**src/rtl/ccip_mmio_rsp_engine.sv**
```systemverilog
// CCI-P MMIO responder: registers host writes to CSR space, queues host reads and issues them
// one at a time to user CSR logic. Optional read timeout build macro: MMIO_RD_TIMEOUT_EN.
module ccip_mmio_rsp_engine #(
  parameter int RD_FIFO_DEPTH  = 4,
  parameter int TIMEOUT_CYCLES = 4096
) (
  input  logic        pClk,
  input  logic        pReset_n,
  input  logic [27:0] c0_rx_hdr,
  input  logic [63:0] c0_rx_data,
  input  logic        c0_rx_mmioRdValid,
  input  logic        c0_rx_mmioWrValid,
  output logic [8:0]  c2_tx_hdr,
  output logic        c2_tx_mmioRdValid,
  output logic [63:0] c2_tx_data,
  output logic        csr_wr_valid,
  output logic [15:0] csr_wr_addr,
  output logic        csr_wr_len8,
  output logic [63:0] csr_wr_data,
  output logic        csr_rd_req,
  output logic [15:0] csr_rd_addr,
  output logic        csr_rd_len8,
  output logic [8:0]  csr_rd_tid,
  input  logic        csr_rd_rsp_valid,
  input  logic [8:0]  csr_rd_rsp_tid,
  input  logic [63:0] csr_rd_rsp_data,
  output logic        err_rd_overflow,
  output logic        err_len,
  output logic        err_rd_timeout
);

  localparam int          AW       = $clog2(RD_FIFO_DEPTH);
  localparam int          EW       = 27;
  localparam logic [AW:0] FULL_CNT = (AW+1)'(RD_FIFO_DEPTH);

  typedef enum logic [1:0] {S_IDLE, S_REQ, S_WAIT, S_RESP} state_t;

  logic unused_rsvd;
  assign unused_rsvd = c0_rx_hdr[9];

  // Write path: fully independent of reads, one register stage.
  logic        wr_ok;
  logic        wr_vld_q;
  logic [15:0] wr_addr_q;
  logic        wr_len8_q;
  logic [63:0] wr_data_q;

  assign wr_ok = c0_rx_mmioWrValid && !c0_rx_hdr[11];

  always_ff @(posedge pClk or negedge pReset_n) begin
    if (!pReset_n) begin
      wr_vld_q  <= 1'b0;
      wr_addr_q <= '0;
      wr_len8_q <= 1'b0;
      wr_data_q <= '0;
    end else begin
      wr_vld_q <= wr_ok;
      if (wr_ok) begin
        wr_addr_q <= c0_rx_hdr[27:12];
        wr_len8_q <= c0_rx_hdr[10];
        wr_data_q <= c0_rx_data;
      end
    end
  end

  // Read FIFO entries are {tid, addr, length}.
  logic [EW-1:0] fifo_mem [RD_FIFO_DEPTH];
  logic [AW-1:0] wr_ptr_q, rd_ptr_q;
  logic [AW:0]   cnt_q;
  logic          fifo_empty, fifo_full, push, pop;
  logic [EW-1:0] head;

  state_t        state_q, state_d;

  assign fifo_empty = (cnt_q == '0);
  assign fifo_full  = (cnt_q == FULL_CNT);
  assign pop        = (state_q == S_IDLE) && !fifo_empty;
  assign push       = c0_rx_mmioRdValid && (!fifo_full || pop);
  assign head       = fifo_mem[rd_ptr_q];

  always_ff @(posedge pClk) begin
    if (push) fifo_mem[wr_ptr_q] <= {c0_rx_hdr[8:0], c0_rx_hdr[27:12], c0_rx_hdr[11:10]};
  end

  always_ff @(posedge pClk or negedge pReset_n) begin
    if (!pReset_n) begin
      wr_ptr_q <= '0;
      rd_ptr_q <= '0;
      cnt_q    <= '0;
    end else begin
      if (push) wr_ptr_q <= wr_ptr_q + 1'b1;
      if (pop)  rd_ptr_q <= rd_ptr_q + 1'b1;
      case ({push, pop})
        2'b10:   cnt_q <= cnt_q + 1'b1;
        2'b01:   cnt_q <= cnt_q - 1'b1;
        default: cnt_q <= cnt_q;
      endcase
    end
  end

  // Read issue FSM: one read outstanding, responses leave in pop order.
  logic [8:0]  tid_q, tid_d;
  logic [15:0] addr_q, addr_d;
  logic        len8_q, len8_d;
  logic        rd_req_q, rd_req_d;
  logic        c2_vld_q, c2_vld_d;
  logic [8:0]  c2_hdr_q, c2_hdr_d;
  logic [63:0] c2_data_q, c2_data_d;
  logic        err_len_q, err_len_d;
  logic        err_ovf_q, err_ovf_d;
  logic        rd_len_err;
  logic        rsp_match;

  assign rsp_match = csr_rd_rsp_valid && (csr_rd_rsp_tid == tid_q);

`ifdef MMIO_RD_TIMEOUT_EN
  localparam logic [15:0] TMO_LAST = 16'(TIMEOUT_CYCLES - 1);
  logic [15:0] tmo_cnt_q, tmo_cnt_d;
  logic        err_tmo_q, err_tmo_d;
`endif

  always_comb begin
    state_d    = state_q;
    tid_d      = tid_q;
    addr_d     = addr_q;
    len8_d     = len8_q;
    rd_req_d   = 1'b0;
    c2_vld_d   = 1'b0;
    c2_hdr_d   = c2_hdr_q;
    c2_data_d  = c2_data_q;
    rd_len_err = 1'b0;
`ifdef MMIO_RD_TIMEOUT_EN
    tmo_cnt_d  = tmo_cnt_q;
    err_tmo_d  = err_tmo_q;
`endif
    case (state_q)
      S_IDLE: begin
        if (!fifo_empty) begin
          tid_d  = head[26:18];
          addr_d = head[17:2];
          len8_d = head[0];
          if (head[1]) begin
            rd_len_err = 1'b1;
            state_d    = S_RESP;
            c2_vld_d   = 1'b1;
            c2_hdr_d   = head[26:18];
            c2_data_d  = '0;
          end else begin
            state_d  = S_REQ;
            rd_req_d = 1'b1;
          end
        end
      end
      S_REQ: begin
        state_d = S_WAIT;
`ifdef MMIO_RD_TIMEOUT_EN
        tmo_cnt_d = '0;
`endif
      end
      S_WAIT: begin
        if (rsp_match) begin
          state_d   = S_RESP;
          c2_vld_d  = 1'b1;
          c2_hdr_d  = tid_q;
          c2_data_d = csr_rd_rsp_data;
        end
`ifdef MMIO_RD_TIMEOUT_EN
        else if (tmo_cnt_q == TMO_LAST) begin
          state_d   = S_RESP;
          c2_vld_d  = 1'b1;
          c2_hdr_d  = tid_q;
          c2_data_d = '1;
          err_tmo_d = 1'b1;
        end else begin
          tmo_cnt_d = tmo_cnt_q + 16'd1;
        end
`endif
      end
      default: state_d = S_IDLE;
    endcase
    err_len_d = err_len_q | rd_len_err | (c0_rx_mmioWrValid & c0_rx_hdr[11]);
    err_ovf_d = err_ovf_q | (c0_rx_mmioRdValid & fifo_full & ~pop);
  end

  always_ff @(posedge pClk or negedge pReset_n) begin
    if (!pReset_n) begin
      state_q   <= S_IDLE;
      tid_q     <= '0;
      addr_q    <= '0;
      len8_q    <= 1'b0;
      rd_req_q  <= 1'b0;
      c2_vld_q  <= 1'b0;
      c2_hdr_q  <= '0;
      c2_data_q <= '0;
      err_len_q <= 1'b0;
      err_ovf_q <= 1'b0;
    end else begin
      state_q   <= state_d;
      tid_q     <= tid_d;
      addr_q    <= addr_d;
      len8_q    <= len8_d;
      rd_req_q  <= rd_req_d;
      c2_vld_q  <= c2_vld_d;
      c2_hdr_q  <= c2_hdr_d;
      c2_data_q <= c2_data_d;
      err_len_q <= err_len_d;
      err_ovf_q <= err_ovf_d;
    end
  end

`ifdef MMIO_RD_TIMEOUT_EN
  always_ff @(posedge pClk or negedge pReset_n) begin
    if (!pReset_n) begin
      tmo_cnt_q <= '0;
      err_tmo_q <= 1'b0;
    end else begin
      tmo_cnt_q <= tmo_cnt_d;
      err_tmo_q <= err_tmo_d;
    end
  end
  assign err_rd_timeout = err_tmo_q;
`else
  assign err_rd_timeout = 1'b0;
`endif

  assign c2_tx_hdr         = c2_hdr_q;
  assign c2_tx_mmioRdValid = c2_vld_q;
  assign c2_tx_data        = c2_data_q;
  assign csr_wr_valid      = wr_vld_q;
  assign csr_wr_addr       = wr_addr_q;
  assign csr_wr_len8       = wr_len8_q;
  assign csr_wr_data       = wr_data_q;
  assign csr_rd_req        = rd_req_q;
  assign csr_rd_addr       = addr_q;
  assign csr_rd_len8       = len8_q;
  assign csr_rd_tid        = tid_q;
  assign err_rd_overflow   = err_ovf_q;
  assign err_len           = err_len_q;

endmodule

```
**config.mk**
```make
export PLATFORM = ihp-sg13g2
export DESIGN_NAME = ccip_mmio_rsp_engine
export DESIGN_NICKNAME = d
export VERILOG_FILES = /design/src/rtl/ccip_mmio_rsp_engine.sv
export SDC_FILE = /design/constraint.sdc
export NUM_CORES = 1
export LEC_CHECK = 0
export ABC_AREA = 1
export BUFFER_PORTS_ARGS = -buffer_cell sg13g2_buf_1
export CAP_MARGIN = 20
export CORE_ASPECT_RATIO = 0.75
export CORE_MARGIN = 20
export CORE_UTILIZATION = 50
export DETAILED_ROUTE_END_ITERATION = 12
export GPL_ROUTABILITY_DRIVEN = 0
export PLACE_DENSITY = 0.76
export SYNTH_ARGS = -nofsm -noshare
export SYNTH_HDL_FRONTEND = slang
export SYNTH_SLANG_ARGS = --single-unit
```
**constraint.sdc**
```tcl
create_clock -name pClk -period 2.6 [get_ports pClk]
set_input_delay 0 -clock pClk [delete_from_list [all_inputs] [get_ports pClk]]
set_output_delay 0 -clock pClk [all_outputs]
set_load 0.02 [all_outputs]
```
==> impl_metrics.tcl, run 1 <==
set metrics [dict create \
    status "finished clean" \
    layout_min_cycle_time_ns 1.857 \
    maxCapViolCount 0 \
    hold_buffers 157 \
    worstSetupPathType "register to register" \
    setup_violations 0 \
    drive_above_1_share 0.03077 \
    worst_pin_slew_ns 0.4447 \
    drt_wl_total_mm 59.19 \
    dieArea_um2 68290 \
    num_vias 12040 \
    stdcell_count 2080 \
    grt_pass1_wl_mm 89.19 \
    start_util 0.5172 \
    p_leak_nw 1174 \
    multi_input_area_um2 8049 \
    max-vdd-ir-drop_mv 14.24 \
    syn_area_um2 24420 \
    placed_cells 1873 \
    slew_headroom 0.8226 \
    cts_buffers 47 \
    yosysUniqueCellTypes 27 \
    hp-class "primary input to asynchronous set/reset pin" \
    grt_max_degree 9 \
    via_per_inst 5.788 \
    drt.antenna.violating_nets 0 \
    antenna_found_initial 0 \
    clock-sinks 302 \
    arrival_ns 2.04 \
    drv_fanout 0 \
    cts_tree "done" \
    area_growth_syn_to_layout_pct 33.24 \
    yosys_warnings 1 \
    finalCritPeriodShare 0.7140 \
    drc 0 \
    clk_latency_ns 0.31 \
    seq_area_um2 14790 \
    rows 49 \
    grt_pass1_vias 12250 \
    hold_viol_final 0 \
    cts_setup_buffers 0 \
    clkSlewWorstSetupHoldPaths_ns 0.03 \
    overflow 0 \
    hpwl_mm 42.44 \
    synth_cells 1338 \
    drt_first_pass_iters 4 \
    critPathMaxFanout 8 \
    clockBufferDepth 3 \
    end_kind "register" \
    finClkSkew_ns 0.009339 \
    grtUsageTotal 0.1103 \
    ys_ff_latch 302 \
    rsz0062_at_grt "false" \
    setup_tns_ns 0 \
    layout.nets 2249 \
    powerDensity_nw_per_um2 541.5 \
    crit_required_ns 2.78 \
    die_y_um 231.4 \
    port_buffers 353 \
    taps 0 \
    syn-mean-instance-area_um2 18.25 \
    dieWidth_um 295.2 \
    start_kind "register" \
    ys_seq_area_frac 0.6059 \
    diodes 0 \
    drt_iter0_drc 745 \
    fmaxAchievable_mhz 538.6 \
    ios 356 \
    clockRootBuffer "buf_8" \
    slew_viol_final 0 \
    num-fill-cells 2115 \
    core_area_um2 47210 \
    wl_per_cell_um 28.46 \
    post_cts_resized 0 \
    h-tree-depth 3 \
]
critical path, stage by stage, from the launching register on:
cell      delay (ns)
dfrbpq_1        0.24
a21oi_1         0.10
o21ai_1         0.11
a21oi_2         0.12
nor2_2          0.18
buf_1           0.16
buf_1           0.18
buf_1           0.20
buf_1           0.21
nand4_1         0.17
nand2_1         0.07
final cells by class:
type | instances | area share
multi-input cells | 850 | 0.2474
clock inverters | 1 | 0.0002231
inverters | 85 | 0.01428
clock buffers | 49 | 0.06230
flip-flops and latches | 302 | 0.4548
repair buffers | 684 | 0.1967
tie cells | 109 | 0.02432
logic make-up after synthesis:
kind of cell | Yosys count | synth area share
and+or+nand+nor | 497 | 0.1651
DFF | 302 | 0.6059
AOI/OAI and AO/OA | 260 | 0.09705
buffers and inverters | 184 | 0.06383
muxes | 82 | 0.06093
xor gates and xnor gates | 11 | 0.006539
other | 2 | 0.0005945
cells in the mapped netlist:
master    number  area, µm²
nand4_1       74      805.6
xor2_1         3      43.55
tielo          1      7.258
inv_2          1      7.258
buf_1         40      290.3
buf_16         1      45.36
nand2_1      301       2185
nor3_1         1      9.072
tiehi          1      7.258
nor2_1        44      319.3
and3_1         1      12.70
a21oi_2        2      29.03
mux2_1        82       1488
nand2_2        2      21.77
xnor2_1        8      116.1
buf_2         27      244.9
a21oi_1       59      535.2
buf_8          7      165.1
nand3_1        5      45.36
nor2b_1       65      589.7
dfrbpq_1     302      14790
nor2_2         2      21.77
nand2b_1       1      9.072
nor2b_2        1      12.70
inv_1         84      457.2
o21ai_1      199       1805
buf_4         24      348.4
metrics by stage:
step / hold WS [ns] / instance area [µm²] / utilization / power [mW] / setup WS [ns]
2_1_floorplan: 0.09701 / 25190 / - / 12.28 / 1.464
3_3_place_gp: 0.1886 / 27930 / 0.5917 / 13.39 / 0.8499
3_5_place_dp: 0.1911 / 27930 / 0.5917 / 13.58 / 0.8026
4_1_cts: 0.06685 / 32530 / 0.6891 / 17.57 / 0.7829
5_1_grt: 0.08314 / 32530 / 0.6891 / 18.45 / 0.5824
6_report: 0.08706 / 32530 / 0.6891 / 17.62 / 0.7435
routing by layer:
metal | wire, µm | GRT usage
Metal3 | 25560 | 0.1694
Metal5 | 2 | 0
Metal4 | 2236 | 0.001544
Metal2 | 31390 | 0.2806
where the power goes:
group | internal (mW) | total, mW | switching, mW
sequential | 8.49 | 9.07 | 0.575
combinational | 1.69 | 4.71 | 3.02
clock | 2.48 | 3.84 | 1.36
sequential cells by signal, indices dropped and copies added (netlist names), 2 cells and up:
signal	flops
c2_tx_data	64
state_q	2
csr_rd_addr	16
fifo_mem	108
c2_tx_hdr	9
csr_wr_addr	16
csr_wr_data	64
cnt_q	3
wr_ptr_q	2
rd_ptr_q	2
csr_rd_tid	9
cells in the final DEF (no fill, tap or decap):
cell type	count
buf_1	521
dfrbpq_1	302
nand2_1	301
o21ai_1	199
dlygate4sd3_1	157
tiehi	108
inv_1	84
mux2_1	82
nand4_1	74
nor2b_1	65
a21oi_1	59
nor2_1	44
buf_16	40
buf_8	9
xnor2_1	8
buf_2	6
nand3_1	5
xor2_1	3
inv_2	2
nor2_2	2
nand2_2	2
a21oi_2	2
nor3_1	1
nand2b_1	1
nor2b_2	1
and3_1	1
tielo	1
path summary, 6_finish.rpt:
kind	start	end	slack [ns]	depth (start not counted)
setup / recovery	rd_ptr_q[0]	c2_tx_data[58]	0.74	10
hold / removal	pReset_n	csr_wr_data[6]	0.09	2
hold reg to reg	c2_tx_data[59]	c2_tx_data[59]	0.28	2
max in group asynchronous	pReset_n	csr_wr_data[23]	1.75	5
setup reg to reg	rd_ptr_q[0]	c2_tx_data[58]	0.74	10
min in group pClk	c0_rx_mmioWrValid	csr_wr_len8	0.17	3
Note: power is estimated with default switching activity, not from simulation.
==> run 2: changes to the inputs <==
Settings changed: CORE_UTILIZATION 50 to 49, PLACE_DENSITY 0.76 to 0.78.
Clock period 2.6 ns to 1.5 ns, I/O delays scaled along.
==> run 2 against run 1 <==
  * Clock skew increased by 0.0029 ns
  * Flip-flop and latch count unchanged
  * Worst hold slack improved by 0.080 ns
  * Final area increased by 1.3%
  * Non-clock buffer count increased by 25
  * Sequential power increased by 73%
  * Sequential share of layout area decreased by 0.57 points
==> impl_metrics.tcl, run 2 (synthesized netlist as in run 1, its figures left out) <==
set metrics [dict create \
    intPower_mw 22.29 \
    wl_per_cell_um 28.62 \
    slew_headroom 0.8912 \
    dieWidth_um 297.8 \
    rsz0062_at_grt "false" \
    end_kind "register" \
    start_kind "register" \
    status "finished clean" \
    clockRootBuffer "buf_8" \
    cp_cell_sequence "xnor2_1 -> nand2_1 -> nor3_1 -> nand2_2 -> nand2_1 -> buf_4 -> buf_2 -> nand4_1 -> nand2_1" \
    timing.hold.ws_ns 0.1666 \
    grt_use_metal3 0.1664 \
    clockPowerShare 0.215 \
    die_y_um 233.3 \
    grt_pass1_vias 12490 \
    num_vias 12130 \
    num-fill-cells 2203 \
    dieArea_um2 69470 \
    drv_fanout 0 \
    cp_common_cell "nand2_1" \
    powerDensity_nw_per_um2 940.4 \
    drt_iter0_drc 799 \
    metal3_length_mm 25.43 \
    hpwl_mm 43.28 \
    drc 0 \
    h-tree-depth 3 \
    setup_violations 0 \
    max_flop_register "fifo_mem" \
    drt.antenna.violating_nets 0 \
    overflow 0 \
    clkSlewWorstSetupHoldPaths_ns 0.03 \
    crit_family "simple AND/OR/NAND/NOR gates" \
    layout.nets 2274 \
    use_metal2 0.2828 \
    area_growth_syn_to_layout_pct 34.93 \
    start_util 0.5021 \
    clock-sinks 302 \
    rows 50 \
    setup_tns_ns 0 \
    wl_metal2_mm 32.18 \
    crit_required_ns 1.67 \
    taps 0 \
    share_comb_of_total_power 0.278 \
    power_switching_mw 8.695 \
    antenna_found_initial 0 \
    pwr-share-seq 0.508 \
    fmaxAchievable_mhz 707.1 \
    slowest_delay_ns 0.22 \
    clockBufferDepth 3 \
    maxCapViolCount 0 \
    p_sw_frac 0.2806 \
    cts_tree "done" \
    finClkSkew_ns 0.01227 \
    grt_busiest_layer "Metal2" \
    hold_viol_final 0 \
    port_buffers 353 \
    grt_pass1_wl_mm 91.13 \
    slew_viol_final 0 \
    finalCritPeriodShare 0.9429 \
    ios 356 \
    diodes 0 \
    via_per_inst 5.763 \
    clk_latency_ns 0.31 \
    grt_max_degree 9 \
    route.metal4.wl_mm 2.615 \
    mostFrequentLayoutCell "buf_1" \
    crit_slowest_cell "dfrbpq_1" \
    multi_input_area_um2 8060 \
    use_metal4 0.006809 \
    seq_area_um2 14800 \
    cts_buffers 47 \
    p_leak_nw 1244 \
    final_cell_mix "buf_1 (491), dfrbpq_1 (301), nand2_1 (298)" \
    critPathMaxFanout 8 \
    grtUsageTotal 0.1106 \
    layout_min_cycle_time_ns 1.414 \
    worst_pin_slew_ns 0.2729 \
    arrival_ns 1.59 \
    drive_above_1_share 0.05843 \
    hp-class "primary input to register" \
    core_area_um2 48630 \
    max-vdd-ir-drop_mv 17.92 \
    worstSetupPathType "register to register" \
    largest_reg_flops 108 \
    drt_first_pass_iters 4 \
    path_buf_inv 2 \
    drt_wl_total_mm 60.26 \
]
run 2: cell count changes in the layout (fill, tap and decap cells not counted):
cell,before,now
dfrbpq_1,302,301
nand2_1,301,298
buf_1,521,491
buf_2,6,44
dfrbpq_2,0,1
buf_8,9,12
buf_4,0,14
nand2_2,2,5
run 2: worst paths after layout:
path                                    from              to  slack, ns  depth (start not counted)
max reg2reg                    csr_rd_tid[7]  c2_tx_data[49]       0.09                          9
min in group asynchronous           pReset_n  csr_rd_addr[2]       0.23                          2
max                            csr_rd_tid[7]  c2_tx_data[49]       0.09                          9
max in group asynchronous           pReset_n  c2_tx_data[38]       0.86                          4
min reg2reg                    c2_tx_data[5]   c2_tx_data[5]       0.28                          2
min                        c0_rx_mmioWrValid  csr_wr_addr[0]       0.17                          4
run 2: area by class of cell:
type | instances | area share
Clock inverter | 1 | 0.0002203
Inverter | 85 | 0.01410
Timing Repair Buffer | 709 | 0.2064
Tie cell | 109 | 0.02401
Multi-Input combinational cell | 850 | 0.2446
Clock buffer | 49 | 0.06152
Sequential cell | 302 | 0.4491
run 2: metrics by stage:
stage / cells / total power [mW] / instance area, µm² / utilization / worst slack [ns]
6_report: 2105 / 30.98 / 32950 / 0.6775 / 0.08571
5_1_grt: 2105 / 32.44 / 32950 / 0.6775 / 0.001152
4_1_cts: 2105 / 30.76 / 32880 / 0.6762 / 0.06438
3_5_place_dp: 1898 / 23.83 / 28280 / 0.5816 / 0.06851
3_3_place_gp: 1898 / 23.51 / 28280 / 0.5816 / 0.09181
2_1_floorplan: 1445 / 21.28 / 25190 / - / 0.3639
run 2: power by group through the flow:
| stage | logic [mW] | registers (mW) | clock network, mW |
|---|---|---|---|
| after CTS | 8.36 | 15.7 | 6.68 |
| after global placement | 7.80 | 15.7 | 0 |
| after detailed placement | 8.04 | 15.8 | 0 |
| final | 8.60 | 15.7 | 6.65 |
| after floorplan | 5.05 | 16.2 | 0 |
| after global routing | 9.53 | 15.9 | 6.97 |
run 2: timing repair:
action,in CTS,in global routing
setup buffers,0,0
hold buffers,157,0
gates resized for setup,0,25
endpoints found under the hold margin,253,0
endpoints found under the setup margin,0,66
run 2: worst reg2reg max path, stage by stage, from the launching register on:
cell      delay [ns]
dfrbpq_1        0.22
xnor2_1         0.16
nand2_1         0.09
nor3_1          0.14
nand2_2         0.09
nand2_1         0.08
buf_4           0.14
buf_2           0.13
nand4_1         0.15
nand2_1         0.09
run 2: routing by layer:
metal	vias up	share of wire
Metal5	-	0.00051
Metal4	6	0.043
Metal3	358	0.42
Metal2	5669	0.53
Metal1	6098	-
==> run 3: changes to the inputs <==
Settings changed: CAP_MARGIN 20 to unset, GPL_TIMING_DRIVEN set to 0.
==> run 3 against run 2 <==
  * The run now ends with setup timing unresolved
  * Global-route usage up 1.2 points
  * Routed wire length rose by 14%
  * Die area is the same
  * Setup slack got worse by 0.12 ns
==> impl_metrics.tcl, run 3 (synthesized netlist as in run 1, its figures left out) <==
set metrics [dict create \
    cts_tree "done" \
    final_cell_mix "buf_1 (474), dfrbpq_1 (298), nand2_1 (261)" \
    slew_viol_final 0 \
    fmaxAchievable_mhz 653.2 \
    grtUsageTotal 0.1225 \
    area_growth_syn_to_layout_pct 40.24 \
    diodes 0 \
    powerDensity_nw_per_um2 975.5 \
    layout_min_cycle_time_ns 1.531 \
    crit_required_ns 1.68 \
    route.metal4.wl_mm 4.093 \
    drv_fanout 0 \
    grt_pass1_wl_mm 99.17 \
    max-vdd-ir-drop_mv 24.16 \
    rsz0062_at_grt "true" \
    clockRootBuffer "buf_8" \
    drt_iter0_drc 1025 \
    fin_ws_ns -0.03084 \
    dieArea_um2 69470 \
    metal3_length_mm 28.41 \
    hpwl_mm 48.14 \
    via_per_inst 5.987 \
    mostFrequentLayoutCell "buf_1" \
    wl_metal2_mm 35.90 \
    ios 356 \
    drc 0 \
    overflow 0 \
    clkSlewWorstSetupHoldPaths_ns 0.03 \
    port_buffers 353 \
    hp-class "primary input to asynchronous set/reset pin" \
    top_layer "Metal5" \
    violations "setup timing" \
    r2r-start "csr_rd_tid[5]" \
    p_leak_nw 1211 \
    placed_cell_area_um2 28710 \
    layout.nets 2319 \
    clk_latency_ns 0.31 \
    dieWidth_um 297.8 \
    r2r_end "c2_tx_data[58]" \
    start_kind "register" \
    wl_per_cell_um 31.83 \
    setup_violations 3 \
    h-tree-depth 3 \
    grt_max_degree 9 \
    largest_reg_flops 108 \
    num_vias 12870 \
    slew_headroom 0.8884 \
    arrival_ns 1.71 \
    max_flop_register "fifo_mem" \
    hold_viol_final 0 \
    clock-sinks 302 \
    finClkSkew_ns 0.01010 \
    grt_pass1_vias 13000 \
    status "finished, violations left" \
    maxCapViolCount 0 \
    cts_buffers 47 \
    core_area_um2 48630 \
    clockBufferDepth 3 \
    dp_slack_ns -0.5166 \
    total_power_mw 33.40 \
    r2r_slack_ns -0.03 \
    drt.antenna.violating_nets 0 \
    antenna_found_initial 0 \
    taps 0 \
    end_kind "register" \
    drive_above_1_share 0.1060 \
    die_y_um 233.3 \
    drt_wl_total_mm 68.43 \
    reg2reg_depth 11 \
    drt_first_pass_iters 5 \
    final_design_area_no_fill_um2 34240 \
    worst_pin_slew_ns 0.2798 \
    rows 50 \
    finalCritPeriodShare 1.021 \
    worstSetupPathType "register to register" \
    start_util 0.5021 \
    critPathMaxFanout 8 \
]
run 3: cell types whose count changed in the layout (fill, tap and decap cells not counted), sizes merged:
cell and delta:
buf +44, dlygate4sd3 +1
run 3: how the worst max path moves through the flow:
stage                endpoint     startpoint  slack (ns)  depth (start not counted)
6_report       c2_tx_data[58]  csr_rd_tid[5]       -0.03                         11
4_1_cts        c2_tx_data[27]  csr_rd_tid[3]      -0.002                         12
5_1_grt        c2_tx_data[58]  csr_rd_tid[7]       -0.11                         11
3_3_place_gp   csr_rd_addr[7]       pReset_n       -3.35                          1
2_1_floorplan  c2_tx_data[12]  csr_rd_tid[0]        0.36                         13
3_5_place_dp   c2_tx_data[18]  csr_rd_tid[3]       -0.52                         14
run 3: per-stage QoR:
step / setup TNS, ns / hold WS (ns) / util / cells
detailed placement: -36.32 / 0.1916 / 0.5903 / 1929
finish: -0.05152 / 0.2320 / 0.7042 / 2150
CTS: -0.002187 / 0.2120 / 0.6921 / 2142
global placement: -640.27 / 0.1892 / 0.5708 / 1798
global route: -3.846 / 0.2109 / 0.7042 / 2150
floorplan: 0 / 0.09701 / - / 1445
run 3: repair_timing:
action	in CTS	in global routing
pin swaps	7	19
gates resized for setup	80	89
hold endpoints to repair	246	0
endpoints found under the setup margin	182	192
hold buffers	158	0
setup buffers	5	10
run 3: final cells by class:
class / instances / area [µm²]
multi-input combinational: 850 / 8207
clock buffer: 49 / 2027
sequential: 302 / 14800
inverter: 85 / 475.4
buffer: 98 / 1163
tie: 109 / 791.1
timing repair buffer: 656 / 6770
clock inverter: 1 / 7.258
fill: 2039 / 14380
run 3: worst max-delay path, cell delays in order, from the launching register on:
cell      delay (ns)
dfrbpq_2        0.22
xnor2_1         0.12
nand3_1         0.17
nor2b_1         0.10
nand2_2         0.11
nand2_2         0.06
buf_4           0.10
buf_8           0.09
buf_4           0.11
buf_8           0.08
nand4_1         0.14
nand2_1         0.09
run 3: power by group:
group | switching [mW] | total, mW | internal, mW
Clock | 2.36 | 6.66 | 4.31
Sequential | 1.02 | 15.8 | 14.7
Combinational | 6.25 | 11.0 | 4.73
Total | 9.63 | 33.4 | 23.8
run 3: metal layers:
layer   track usage  up-vias
Metal1            -     6202
Metal2       0.3120     6104
Metal3       0.1841      561
Metal4     0.008975        6
Metal5            0        -
